File: src/rtl/sdram_resp_formatter_pkg.sv
`default_nettype none
// ============================================================================
//  resp_pkg
//  State encoding, ASCII constants and nibble-to-hex helper for the
//  SDRAM read-response formatter.
//  Revision: 1.0
// ============================================================================
package resp_pkg;

  typedef enum logic [1:0] {
    ST_IDLE  = 2'd0,
    ST_DIGIT = 2'd1,
    ST_CR    = 2'd2,
    ST_LF    = 2'd3
  } resp_state_t;

  localparam logic [7:0] ASCII_CR    = 8'h0D;
  localparam logic [7:0] ASCII_LF    = 8'h0A;
  localparam logic [7:0] ASCII_0     = 8'h30;
  localparam logic [7:0] ASCII_A_OFF = 8'h37;

  // Uppercase hex: 0-9 -> '0'..'9', 10-15 -> 'A'..'F'
  function automatic logic [7:0] hex_to_ascii(input logic [3:0] nib);
    if (nib < 4'd10) begin
      return ASCII_0 + {4'h0, nib};
    end else begin
      return ASCII_A_OFF + {4'h0, nib};
    end
  endfunction

endpackage
`default_nettype wire

File: src/rtl/sdram_resp_formatter_fifo.sv
`default_nettype none
// ============================================================================
//  resp_fifo
//  Synchronous FIFO for read words; a push while full is accepted only when a
//  pop happens in the same cycle.
//  Revision: 1.0
// ============================================================================
module resp_fifo #(
  parameter int DEPTH = 4,
  parameter int WIDTH = 16
) (
  input  logic                     clk,
  input  logic                     reset,
  input  logic                     push,
  input  logic [WIDTH-1:0]         push_data,
  input  logic                     pop,
  output logic [WIDTH-1:0]         pop_data,
  output logic                     full,
  output logic                     empty,
  output logic [$clog2(DEPTH):0]   level
);

  localparam int AW = $clog2(DEPTH);
  localparam logic [AW:0] c_depth = (AW + 1)'(DEPTH);

  logic [WIDTH-1:0] r_mem [DEPTH];
  logic [AW-1:0]    r_wptr;
  logic [AW-1:0]    r_rptr;
  logic [AW:0]      r_level;
  logic             w_do_push;
  logic             w_do_pop;

  assign full      = (r_level == c_depth);
  assign empty     = (r_level == '0);
  assign level     = r_level;
  assign pop_data  = r_mem[r_rptr];
  assign w_do_pop  = pop && !empty;
  assign w_do_push = push && (!full || w_do_pop);

  // Storage needs no reset; only pointers and occupancy define validity.
  always_ff @(posedge clk) begin
    if (w_do_push) begin
      r_mem[r_wptr] <= push_data;
    end
  end

  always_ff @(posedge clk or negedge reset) begin
    if (!reset) begin
      r_wptr  <= '0;
      r_rptr  <= '0;
      r_level <= '0;
    end else begin
      if (w_do_push) begin
        r_wptr <= r_wptr + 1'b1;
      end
      if (w_do_pop) begin
        r_rptr <= r_rptr + 1'b1;
      end
      case ({w_do_push, w_do_pop})
        2'b10:   r_level <= r_level + 1'b1;
        2'b01:   r_level <= r_level - 1'b1;
        default: r_level <= r_level;
      endcase
    end
  end

endmodule
`default_nettype wire

File: src/rtl/sdram_resp_formatter.sv
`default_nettype none
// ============================================================================
//  sdram_resp_formatter
//  Buffers SDRAM read words and prints each as ASCII hex into the UART TX.
//  Build option: RESP_CRLF_EN appends CR/LF after every word.
//  Revision: 1.0
// ============================================================================
module sdram_resp_formatter
  import resp_pkg::*;
#(
  parameter int DEPTH  = 4,
  parameter int DIGITS = 4
) (
  input  logic                    clk,
  input  logic                    reset,
  input  logic [15:0]             data_in,
  input  logic                    valid,
  input  logic                    tx_full,
  output logic                    wr_data,
  output logic [7:0]              tx_data,
  output logic                    busy,
  output logic                    overflow,
  output logic [$clog2(DEPTH):0]  level
);

  localparam logic [2:0] c_last_digit = 3'(DIGITS - 1);

  resp_state_t r_state;
  resp_state_t w_state_nxt;
  logic [15:0] r_shift;
  logic [15:0] w_shift_nxt;
  logic [2:0]  r_cnt;
  logic [2:0]  w_cnt_nxt;
  logic        r_wr;
  logic        w_wr_nxt;
  logic [7:0]  r_tx;
  logic [7:0]  w_tx_nxt;
  logic        r_ovf;
  logic        w_pop;
  logic        w_full;
  logic        w_empty;
  logic [15:0] w_head;
  logic [15:0] w_load;
  logic        w_can_write;
  logic [$clog2(DEPTH):0] w_level;

  resp_fifo #(
    .DEPTH (DEPTH),
    .WIDTH (16)
  ) u_fifo (
    .clk       (clk),
    .reset     (reset),
    .push      (valid),
    .push_data (data_in),
    .pop       (w_pop),
    .pop_data  (w_head),
    .full      (w_full),
    .empty     (w_empty),
    .level     (w_level)
  );

  // With two digits only the low byte is printed, so it is moved to the top.
  generate
    if (DIGITS == 2) begin : g_align_byte
      assign w_load = {w_head[7:0], 8'h00};
    end else begin : g_align_word
      assign w_load = w_head;
    end
  endgenerate

  // One idle cycle after every write lets the UART refresh tx_full.
  assign w_can_write = !tx_full && !r_wr;

  always_comb begin
    w_state_nxt = r_state;
    w_shift_nxt = r_shift;
    w_cnt_nxt   = r_cnt;
    w_wr_nxt    = 1'b0;
    w_tx_nxt    = r_tx;
    w_pop       = 1'b0;
    case (r_state)
      ST_IDLE: begin
        if (!w_empty) begin
          w_pop       = 1'b1;
          w_shift_nxt = w_load;
          w_cnt_nxt   = '0;
          w_state_nxt = ST_DIGIT;
        end
      end
      ST_DIGIT: begin
        if (w_can_write) begin
          w_wr_nxt    = 1'b1;
          w_tx_nxt    = hex_to_ascii(r_shift[15:12]);
          w_shift_nxt = {r_shift[11:0], 4'h0};
          w_cnt_nxt   = r_cnt + 3'd1;
          if (r_cnt == c_last_digit) begin
`ifdef RESP_CRLF_EN
            w_state_nxt = ST_CR;
`else
            w_state_nxt = ST_IDLE;
`endif
          end
        end
      end
`ifdef RESP_CRLF_EN
      ST_CR: begin
        if (w_can_write) begin
          w_wr_nxt    = 1'b1;
          w_tx_nxt    = ASCII_CR;
          w_state_nxt = ST_LF;
        end
      end
      ST_LF: begin
        if (w_can_write) begin
          w_wr_nxt    = 1'b1;
          w_tx_nxt    = ASCII_LF;
          w_state_nxt = ST_IDLE;
        end
      end
`endif
      default: w_state_nxt = ST_IDLE;
    endcase
  end

  always_ff @(posedge clk or negedge reset) begin
    if (!reset) begin
      r_state <= ST_IDLE;
      r_shift <= '0;
      r_cnt   <= '0;
      r_wr    <= 1'b0;
      r_tx    <= '0;
    end else begin
      r_state <= w_state_nxt;
      r_shift <= w_shift_nxt;
      r_cnt   <= w_cnt_nxt;
      r_wr    <= w_wr_nxt;
      r_tx    <= w_tx_nxt;
    end
  end

  // A word is lost only when full and no pop frees a slot this cycle.
  always_ff @(posedge clk or negedge reset) begin
    if (!reset) begin
      r_ovf <= 1'b0;
    end else if (valid && w_full && !w_pop) begin
      r_ovf <= 1'b1;
    end
  end

  assign wr_data  = r_wr;
  assign tx_data  = r_tx;
  assign overflow = r_ovf;
  assign level    = w_level;
  assign busy     = !w_empty || (r_state != ST_IDLE);

endmodule
`default_nettype wire

File: config.mk
export PLATFORM = ihp-sg13g2
export DESIGN_NAME = sdram_resp_formatter
export DESIGN_NICKNAME = d
export VERILOG_FILES = /design/src/rtl/sdram_resp_formatter_pkg.sv /design/src/rtl/sdram_resp_formatter_fifo.sv /design/src/rtl/sdram_resp_formatter.sv
export SDC_FILE = /design/constraint.sdc
export NUM_CORES = 1
export LEC_CHECK = 0
export ABC_AREA = 1
export BUFFER_PORTS_ARGS = -buffer_cell sg13g2_buf_2
export CORE_MARGIN = 24
export CORE_UTILIZATION = 45
export CTS_BUF_LIST = sg13g2_buf_16
export DETAILED_ROUTE_END_ITERATION = 8
export REMOVE_ABC_BUFFERS = 1
export SLEW_MARGIN = 20
export SYNTH_ARGS = -nofsm -noshare
export SYNTH_HDL_FRONTEND = slang
export SYNTH_SLANG_ARGS = --single-unit
File: constraint.sdc
create_clock -name clk -period 1.34 [get_ports clk]
set_input_delay 0.268 -clock clk [delete_from_list [all_inputs] [get_ports clk]]
set_output_delay 0.268 -clock clk [all_outputs]
set_load 0.02 [all_outputs]
Yosys cells after proc, flatten, opt, wreduce, memory -nomap -nowiden
Memory sizes are Yosys's and may differ from the RTL's.
Cells that the tools add are included.
{ "totals": {"mem_count": 1, "out_inout_bits": 14, "regBits": 38, "ram_bits": 64} }
{ "classes": {"reduce_logical": 20, "add_sub_neg": 7, "n_eq_ne": 8, "order_cmp": 1, "mux": 18} }
{ "memory_table": {"columns": ["name", "words", "word_bits", "rd", "rd_ports_with_merged_regs", "wr", "line", "source"], "rows": [
  ["u_fifo.r_mem", 4, 16, 1, 0, 1, "sdram_resp_formatter_fifo.sv:26", "logic [WIDTH-1:0] r_mem [DEPTH];"]
]} }
{ "op_table": {"columns": ["operator", "n"], "rows": [
  ["2-to-1 mux 16 bit", 2],
  ["one-hot mux 16 bit (2 select lines)", 1],
  ["adder 6 x 4 -> 7 bit (first input constant)", 2],
  ["one-hot mux 3 bit (2 select lines)", 2],
  ["2-to-1 mux 7 bit", 1],
  ["adder 3 x 1 -> 3 bit (second input constant)", 2],
  ["2-to-1 mux 1 bit", 6],
  ["2-to-1 mux 2 bit", 3],
  ["2-to-1 mux 3 bit", 2],
  ["inequality test 2 bit (second input constant)", 3],
  ["AND reduction 3 bit", 2],
  ["nonzero test 2 bit", 3],
  ["logical AND 1 bit", 5],
  ["zero test 1 bit", 5],
  ["adder 2 x 1 -> 2 bit (second input constant)", 2],
  ["equality test 2 x 1 -> 1 bit (second input constant)", 2],
  ["< comparator 4 bit (second input constant)", 1],
  ["one-hot mux 2 bit (2 select lines)", 1],
  ["equality test 3 x 2 -> 1 bit (second input constant)", 1],
  ["equality test 3 bit (second input constant)", 1],
  ["zero test 3 bit", 1],
  ["subtractor 3 x 1 -> 3 bit (second input constant)", 1],
  ["equality test 2 bit (second input constant)", 1],
  ["zero test 2 bit", 1],
  ["other kinds (2)", 3]
]} }

Logic depth before layout (Yosys ltp)
Gate-level depths: netlist of the first run.
{ "depth": {"depth_word": 8, "ltp_mapped": 10, "depth_no_buf": 8} }

Cells and area by module
Synthesis of the first run repeated with hierarchy kept, for this count alone.
{ "hier_totals": {"cells_unflattened": 516, "area_unflattened_um2": 8641.3} }
{ "modules_own_cells": {"columns": ["mod", "cells_per_inst", "instances", "area_each_um2"], "rows": [
  ["resp_fifo", 361, 1, 6143.0],
  ["sdram_resp_formatter", 155, 1, 2498.4]
]} }

Worst setup path after synthesis of the first run
OpenSTA, ideal clock, no wires.
{ "synth_path": {"kind": "flip-flop to flip-flop", "startpoint": "register u_fifo.r_level[0] (netlist: u_fifo.level[0])", "endpoint": "memory u_fifo.r_mem[1][0]", "arrival_time_ns": 0.880, "period_less_slack_ns": 1.007, "path_stages_with_launch": 8, "setup_time_ns": 0.127, "required_time_ns": 1.213, "slack_ns": 0.333, "cell_sequence": "dfrbpq_1 nor2_2 a21oi_2 inv_1 nor2_2 nand2_2 buf_4 o21ai_1"} }
{ "synth_between": {"elab_chain_len": 8} }
{ "synth_rtl": {"columns": ["element", "line", "source"], "rows": [
  ["start: declaration", "sdram_resp_formatter_fifo.sv:29", "logic [AW:0] r_level;"],
  ["start signal: assignment", "sdram_resp_formatter_fifo.sv:60", "2'b10: r_level <= r_level + 1'b1;"],
  ["start signal: assignment", "sdram_resp_formatter_fifo.sv:61", "2'b01: r_level <= r_level - 1'b1;"],
  ["start signal: assignment", "sdram_resp_formatter_fifo.sv:62", "default: r_level <= r_level;"],
  ["zero test 3 bit", "sdram_resp_formatter_fifo.sv:34", "assign empty = (r_level == '0);"],
  ["2-to-1 mux 1 bit", "sdram_resp_formatter.sv:83", "if (!w_empty) begin"],
  ["2-to-1 mux 1 bit", "sdram_resp_formatter.sv:81", "case (r_state)"],
  ["logical AND 1 bit", "sdram_resp_formatter_fifo.sv:37", "assign w_do_pop = pop && !empty;"],
  ["logical OR 1 bit (*)", "sdram_resp_formatter_fifo.sv:38", "assign w_do_push = push && (!full || w_do_pop);"],
  ["logical AND 1 bit (*)", "sdram_resp_formatter_fifo.sv:38", null],
  ["2-to-1 mux 1 bit (*)", "sdram_resp_formatter_fifo.sv:42", "if (w_do_push) begin"],
  ["2-to-1 mux 1 bit (not written as such) (*)", "sdram_resp_formatter_fifo.sv:43", "r_mem[r_wptr] <= push_data;"],
  ["end: declaration", "sdram_resp_formatter_fifo.sv:26", null]
]} }
Mark *: on every way between the ends. The rest lies on a longest branch, timed or not.

Worst setup path after layout of the first run
{ "layout_path": {"startpoint": "register u_fifo.r_level[2] (netlist: u_fifo.level[2])", "endpoint": "memory u_fifo.r_mem[0][0]"} }
Same word-level chain as after synthesis.

==> metrics.txt, run 1 <==
clock tree buffer depth 2; XOR/XNOR Fraction of Synth Area 1.04%; # diodes 0; Metal2 wire length 7.63 mm; Critical Path Fanout Max 7; Most used DFF post-synth dfrbpq_1; fraction of the mapped netlist area in compound gates 17.0%; Slew @ Worst Pin 0.219 ns; Tmin final 1.18 ns; Die X-Extent 184 µm; Tapcell Cnt 0; fill count 1003; critical-path cell list nand2_2 -> inv_1 -> a21oi_2 -> nand3_1 -> buf_2 -> buf_1 -> o21ai_1; Setup-failing EPs final 0; Global Route Metal2 Usage 14.5%; antenna-violating nets left 0; worst reg2reg startpoint u_fifo.level[2]; endpoint type of the worst setup path flop; Metal3 wire len 6.34 mm; Core Util, Final 56.4%; clk sinks 99; total track usage 5.80%; hold_buf cts 0; Tightest Hold Check Type input port to flop; Yosys cell types 27; GR Util Metal3 9.28%; DR vias 3640; status finished with violations; post-route cell area 10100 µm²; RR Endpoint u_fifo.r_mem[0][0]; layout cell share with drive strength beyond 1 11.4%; Root Buffer buf_16; Final HPWL DP 10.6 mm; failing checks fanout limit; initial antenna violation count 0; global routing's busiest layer Metal2; initial core utilization 46.5%; Max Slew Vio Count 0; maxcap violations 0; critical path launch point type flop; Post-layout nets 677; post-synthesis sequential area ratio 58.1%; Initial DRC Count 167; clk slew on worst S/H paths 0.03 ns; Area Growth Syn to Fin 21.2%; PD cells 1180 nW/µm²; Reg2Reg Depth 7; detailed-route DRC error count 0; vias in the first global route 3694; maximum VDD drop 16300 µV; Gate Count Post-Synth 513; TritonRoute pass-1 iters 4; die area 33900 µm²; DP Area 9250 µm²; Worst-Skew Late Latency 0.22 ns; final WL 14.2 mm; H-tree levels 4; Worst EP required 1.42 ns; post-synthesis simple-gate area fraction 15.7%; Routability Congestion 0.499; via/cell ratio 5.45; clock skew 0.0154 ns; Max Fclk 0.844 GHz; mean post-synth cell area 16.3 µm²; CORE AREA 18000 µm²; routed len/inst 21.2 µm; synthesized flop and latch total 99; synthesized cell area 8350 µm²; I/O pin count 34; Yosys Warn Count 1; WHS 0.203 ns; gr ovfl total 0; critical path class flop to flop; CP max stage delay 0.22 ns; Metal4 Usage GRT 0%; final period utilization 88.4%; Arr. time, crit path 1.26 ns; TritonCTS buffer count 17; max-fanout violation count 1; Metal4 wire len 192 µm; Reg2Reg Setup Slack 0.16 ns; CP endpoint u_fifo.r_mem[0][0]; main combinational cell family by area after synthesis compound AO/OA/AOI/OAI gates; slowest stage cell, crit path dfrbpq_1; Fin. Hold Viols 0; mux contribution to synthesized area 0.869%; die span in y 184 µm; number of port buffers 32; first-pass GRT wire length 22.8 mm; CTS tree built; Slew HR 91.3%; Row Count 35; RSZ-0062 raised after global routing no; Pleak 545 nW; Power, Total 12.0 mW; pin count of the biggest net entering global routing 17; Crit. Startpoint u_fifo.level[2]
## how the worst min path moves through the flow
stage	start	end	cells after the start	slack (ns)
after floorplan	r_cnt[1]	r_cnt[1]	2	0.26
after global placement	overflow	overflow	1	0.27
after detailed placement	overflow	overflow	1	0.28
after CTS	tx_full	wr_data	2	0.19
after global routing	tx_full	wr_data	2	0.16
final	tx_full	wr_data	2	0.20
## layer usage
layer | vias up | part of all wire (%)
Metal1 | 1993 | -
Metal2 | 1611 | 54
Metal3 | 36 | 45
Metal4 | 0 | 1.4
Metal5 | - | 0
## where the power goes
group / total (mW) / switching [mW] / internal (mW)
Clock: 2.75 / 0.894 / 1.86
Sequential: 6.41 / 0.505 / 5.90
Combinational: 2.83 / 1.72 / 1.12
Total: 12.0 / 3.11 / 8.88
## kinds of logic after synthesis
group           after synthesis
xor+xnor                      6
simple gates                169
other cells                   2
buf+inv                      80
flops                        99
compound gates              153
mux                           4
## through the flow
step	cells	setup WS [ns]	TNS [ns]
floorplan	545	-0.149	-5.31
global placement	634	0.129	0
detailed placement	634	0.0995	0
CTS	664	0.106	0
global route	668	0.0150	0
finish	668	0.156	0
## worst max-delay path: cells and delay by family (launching register included)
family / cells / cell delay [ns]
compound gates: 2 / 0.25
simple gates: 2 / 0.20
flops: 1 / 0.22
buf+inv: 3 / 0.38
## sequential cells by signal, indices dropped and copies added, names as in the netlist
register	flops
r_shift	16
r_cnt	3
overflow	1
tx_data	6
wr_data	1
u_fifo.r_wptr	2
r_state	1
u_fifo.level	3
u_fifo.r_mem	64
u_fifo.r_rptr	2
## timing repair
| action | 4_1_cts | 5_1_grt |
|---|---|---|
| setup buffers | 0 | 4 |
| resized for setup | 0 | 5 |
| endpoints found under the setup margin | 0 | 15 |
## cells in the mapped netlist (2+ instances only)
cell type  count  area, µm²
o21ai_1       89        807
inv_1         48        261
a21oi_2        2       29.0
nand3_1       16        145
dfrbpq_1      99       4850
mux2_1         4       72.6
nand2b_1       3       27.2
nor2_2         2       21.8
xnor2_1        5       72.6
nor3_1         3       27.2
a21oi_1       56        508
a21o_1         6       76.2
buf_2          8       72.6
nand2_2        5       54.4
nand2_1      109        791
nor2b_1        5       45.4
nor2_1        23        167
buf_1         13       94.3
buf_4          9        131
## cell usage in the layout, fill, tap and decap left out, types with 6 or more instances in the layout
master,count
buf_16,17
buf_1,46
nand3_1,16
a21oi_1,56
inv_1,61
nor2_1,23
buf_2,44
o21ai_1,89
nand2_1,109
tiehi,64
a21o_1,6
dfrbpq_1,98
## final cells by class
class / count / area, µm² / share of cell area, %
inverter: 49 / 272 / 2.69
multi-input combinational: 332 / 2900 / 28.6
sequential: 99 / 4850 / 47.9
clock buffer: 17 / 771 / 7.61
timing repair buffer: 93 / 795 / 7.85
tie: 65 / 472 / 4.66
clock inverter: 13 / 70.8 / 0.699
(Power assumes the default switching activity.)
==> run 2: changes to the inputs <==
--- a/config.mk
+++ b/config.mk
@@ -11,6 +11,7 @@
 export CORE_UTILIZATION = 45
 export CTS_BUF_LIST = sg13g2_buf_16
 export DETAILED_ROUTE_END_ITERATION = 8
+export RECOVER_POWER = 100
 export REMOVE_ABC_BUFFERS = 1
 export SLEW_MARGIN = 20
 export SYNTH_ARGS = -nofsm -noshare
==> constraint.sdc (replaced) <==
create_clock -name clk -period 1.34 [get_ports clk]
set_input_delay 0.134 -clock clk [delete_from_list [all_inputs] [get_ports clk]]
set_output_delay 0.134 -clock clk [all_outputs]
set_load 0.02 [all_outputs]
==> run 2 against run 1 <==
The flow still finishes with violations (fanout limit). Clock skew grew 0.0059 ns. Sequential cell count is the same. Clock power is essentially flat. Maximum frequency shrank 5.7%. Critical endpoint is now u_fifo.r_mem[0][8].
==> metrics.txt, run 2 (synthesized netlist as in run 1, its figures left out) <==
Critical Path Most Common Cell buf_1; Setup TNS Final 0 ns; endpoint type of the worst setup path flop; slowest stage cell, crit path dfrbpq_1; Tightest Hold Check Type input port to flop; max-fanout violation count 1; CP max stage delay 0.25 ns; Worst EP required 1.43 ns; Slew @ Worst Pin 0.236 ns; maxcap violations 0; Worst-Skew Late Latency 0.22 ns; worst reg2reg startpoint r_state[0]; Row Count 35; TritonRoute pass-1 iters 4; pin count of the biggest net entering global routing 17; failing checks fanout limit; critical-path cell list nand2_2 -> inv_1 -> a21oi_2 -> nand3_1 -> buf_1 -> buf_1 -> buf_2 -> o21ai_1; Tmin final 1.26 ns; final WL 13.9 mm; cell family with most CP delay buffers and inverters; Final Instance Count excl. Fillers 665; Critical Path Fanout Max 8; initial antenna violation count 0; detailed-route DRC error count 0; Pleak 547 nW; Arr. time, crit path 1.35 ns; Final HPWL DP 10.6 mm; maximum VDD drop 15200 µV; hold_buf cts 0; CTS tree built; TritonCTS buffer count 17; worst min-delay path startpoint tx_full; antenna-violating nets left 0; commonest non-fill, non-tap cell in the layout nand2_1; Area Growth Syn to Fin 20.4%; Fin. Hold Viols 0; die area 33900 µm²; Initial DRC Count 152; gr ovfl total 0; Slew HR 90.6%; H-tree levels 4; Crit. Startpoint r_state[0]; commonest non-fill, non-tap cells in the layout nand2_1, dfrbpq_1, o21ai_1; # diodes 0; total track usage 5.76%; Post-layout nets 674; critical path launch point type flop; Core Util, Final 55.9%; final period utilization 93.7%; layout cell share with drive strength beyond 1 9.02%; die span in y 184 µm; Max Slew Vio Count 0; I/O pin count 34; clock skew 0.0213 ns; PD cells 1180 nW/µm²; CORE AREA 18000 µm²; status finished with violations; Power, Total 11.9 mW; critical path class flop to flop; number of port buffers 32; dpl cells 629; Tapcell Cnt 0; Routability Congestion 0.504; max reg flops 64; clk slew on worst S/H paths 0.03 ns; worst path bufs/invs 4; DR vias 3636; Setup-failing EPs final 0; Die X-Extent 184 µm; clk sinks 99; routed len/inst 20.9 µm; initial core utilization 46.5%; Root Buffer buf_16; Max Fclk 0.796 GHz; first-pass GRT wire length 22.5 mm; vias in the first global route 3744; via/cell ratio 5.47; Top reg by flops u_fifo.r_mem; clock tree buffer depth 2
-- run 2: cell count changes in the layout (fill, tap and decap cells not counted) --
cell	delta
buf_8	-2
buf_4	+1
buf_2	-14
dfrbpq_1	+1
dfrbpq_2	-1
buf_1	+12
-- run 2: through the flow --
stage / cell area, µm² / setup slack (ns) / hold WS [ns]
after floorplan: 8490 / -0.149 / 0.216
after global placement: 9170 / 0.0708 / 0.274
after detailed placement: 9170 / 0.0375 / 0.277
after CTS: 10000 / 0.0312 / 0.0538
after global routing: 10100 / -0.0220 / 0.0179
final: 10100 / 0.0838 / 0.0555
-- run 2: timing repair --
action	in CTS	in global routing
resized for setup	0	6
endpoints found under the setup margin	0	28
hold endpoints to repair	0	0
setup buffers	0	6
-- run 2: power by group --
part	switching, mW	internal [mW]
combinational	1.69	1.05
sequential	0.512	5.90
clock	0.889	1.86
total	3.09	8.81
-- run 2: final cells by class --
cell class / count / area [µm²]
fillers: 1012 / 7920
clock buffers: 17 / 771
repair buffers: 90 / 722
flip-flops and latches: 99 / 4850
clock inverters: 13 / 70.8
tie cells: 65 / 472
multi-input cells: 332 / 2900
inverters: 49 / 272
-- run 2: final timing paths --
check / end / slack, ns / cells past startpoint
setup / recovery: u_fifo.r_mem[0][8] / 0.08 / 8
hold / removal: wr_data / 0.06 / 2
setup reg to reg: u_fifo.r_mem[0][8] / 0.08 / 8
hold reg to reg: overflow / 0.28 / 1
max in group asynchronous: r_shift[2] / 0.79 / 2
min in group asynchronous: overflow / 0.23 / 1
-- run 2: routing by layer --
metal | global-route usage (%) | share of wire, % | wire length [µm]
Metal4 | 0 | 2.0 | 277
Metal3 | 9.55 | 46 | 6380
Metal2 | 14.0 | 52 | 7240
Metal5 | 0 | 0.24 | 34
==> run 3: changes to the inputs <==
--- a/config.mk
+++ b/config.mk
@@ -6,7 +6,7 @@
 export NUM_CORES = 1
 export LEC_CHECK = 0
 export ABC_AREA = 1
-export BUFFER_PORTS_ARGS = -buffer_cell sg13g2_buf_2
+export BUFFER_PORTS_ARGS = -buffer_cell sg13g2_buf_4
 export CORE_MARGIN = 24
 export CORE_UTILIZATION = 45
 export CTS_BUF_LIST = sg13g2_buf_16
==> constraint.sdc (replaced) <==
create_clock -name clk -period 1.3 [get_ports clk]
set_input_delay 0.13 -clock clk [delete_from_list [all_inputs] [get_ports clk]]
set_output_delay 0.13 -clock clk [all_outputs]
set_load 0.02 [all_outputs]
==> run 3 against run 2 <==
The run still ends with fanout limit unresolved. Register-to-register slack better by 0.02 ns. Clock skew down 0.014 ns. Total power up 3.3%. Sequential power up 2%. Cell count down 0.30%. Via count up 0.61%. Global-route usage up 0.093 points. First-iteration DRC count up 2.6%. Worst setup slack better by 0.025 ns. Routed wire length up 1.5%. Critical path type unchanged. Largest power group unchanged.
==> metrics.txt, run 3 (synthesized netlist as in run 1, its figures left out) <==
# diodes 0; TritonCTS buffer count 17; RSZ-0062 raised after global routing no; Clock Power Share 23.1%; Metal4 wire len 71 µm; P_sw 3.20 mW; TritonRoute pass-1 iters 4; Routability Congestion 0.498; max reg flops 64; Tapcell Cnt 0; area of the multi-input gates 2890 µm²; Initial DRC Count 156; hold_buf cts 0; CORE AREA 18000 µm²; pre-CTS setup slack 0.123 ns; final WL 14.1 mm; total track usage 5.85%; commonest non-fill, non-tap cell in the layout nand2_1; critical path launch point type flop; PD cells 1210 nW/µm²; Pleak 544 nW; worst reg2reg startpoint u_fifo.level[0]; Tightest Hold Check Type input port to flop; post-CTS sizing 0; I/O pin count 34; Reg2Reg Setup Slack 0.11 ns; initial antenna violation count 0; Metal2 wire length 7.52 mm; clk sinks 99; Max Slew Vio Count 0; max-fanout violation count 1; Metal3 wire len 6.52 mm; die area 33900 µm²; DR vias 3658; antenna-violating nets left 0; Final HPWL DP 10.7 mm; Worst EP required 1.38 ns; Fin. Hold Viols 0; min setup slack post-route 0.108 ns; RR Endpoint u_fifo.r_mem[0][10]; endpoint type of the worst setup path flop; Max Fclk 0.839 GHz; sequential fraction of design power 53.4%; Tmin final 1.19 ns; status finished with violations; Area Growth Syn to Fin 21.2%; Critical Path Fanout Max 8; commonest non-fill, non-tap cells in the layout nand2_1, dfrbpq_1, o21ai_1; die span in y 184 µm; Top reg by flops u_fifo.r_mem; Seq. cell area 4850 µm²; maxcap violations 0; Setup-failing EPs final 0; clk slew on worst S/H paths 0.02 ns; Internal Dissipation 9.08 mW; Post-layout nets 672; initial core utilization 46.5%; detailed-route DRC error count 0; vias in the first global route 3913; WHS 0.0896 ns; routed len/inst 21.3 µm; Worst-Skew Late Latency 0.21 ns; CTS tree built; Row Count 35; Sw Ratio 26.1%; pin count of the biggest net entering global routing 17; CP endpoint u_fifo.r_mem[0][10]; Slew HR 91.2%; Arr. time, crit path 1.27 ns; final period utilization 91.7%; Die X-Extent 184 µm; Reg2Reg Depth 7; maximum VDD drop 14200 µV; clock tree buffer depth 2; Slew @ Worst Pin 0.220 ns; fill count 1006; Crit. Startpoint u_fifo.level[0]; clock skew 0.00720 ns; Root Buffer buf_16; gr ovfl total 0; number of port buffers 32; layout cell share with drive strength beyond 1 7.69%; H-tree levels 4; Comb pwr share 23.5%; Setup Buffers After CTS 0; critical path class flop to flop; Core Util, Final 56.3%; via/cell ratio 5.52; failing checks fanout limit; first-pass GRT wire length 23.4 mm
-- run 3: worst max-delay path, cell delays in order (launching register included) --
cell,delay [ns]
dfrbpq_1,0.20
nor2_2,0.14
a21oi_2,0.11
nand3_1,0.06
buf_1,0.20
buf_1,0.21
nand2_1,0.08
o21ai_1,0.05
-- run 3: worst min path at each step --
| stage | start | end | cells past startpoint |
|---|---|---|---|
| CTS | tx_full | wr_data | 2 |
| global placement | r_cnt[1] | r_cnt[1] | 2 |
| detailed placement | r_cnt[1] | r_cnt[1] | 2 |
| global route | tx_full | wr_data | 2 |
| floorplan | tx_full | wr_data | 1 |
| finish | tx_full | wr_data | 2 |
-- run 3: routing by layer --
layer | GRT usage (%) | up-vias | share of wire, %
Metal5 | 0 | - | 0.18
Metal1 | - | 1974 | -
Metal4 | 0 | 2 | 0.50
Metal3 | 10.0 | 26 | 46
Metal2 | 13.8 | 1656 | 53
-- run 3: cell type report --
| cell class | instances | area share (%) |
|---|---|---|
| sequential | 99 | 47.9 |
| multi-input combinational | 332 | 28.6 |
| timing repair buffer | 88 | 7.87 |
| clock buffer | 17 | 7.62 |
| tie | 65 | 4.66 |
| inverter | 49 | 2.69 |
| clock inverter | 13 | 0.699 |
-- run 3: stage by stage --
stage	TNS, ns	power, mW	cells	cell area [µm²]
floorplan	-7.03	8.39	545	8490
global placement	0	9.46	631	9380
detailed placement	0	9.58	631	9380
CTS	0	12.5	661	10200
global route	0	13.0	663	10100
finish	0	12.3	663	10100
-- run 3: power groups by stage --
stage | Sequential, mW | Combinational [mW] | Clock (mW)
after floorplan | 6.66 | 1.73 | 0
after global placement | 6.58 | 2.88 | 0
after detailed placement | 6.61 | 2.98 | 0
after CTS | 6.59 | 3.00 | 2.87
after global routing | 6.67 | 3.30 | 2.99
final | 6.57 | 2.89 | 2.83
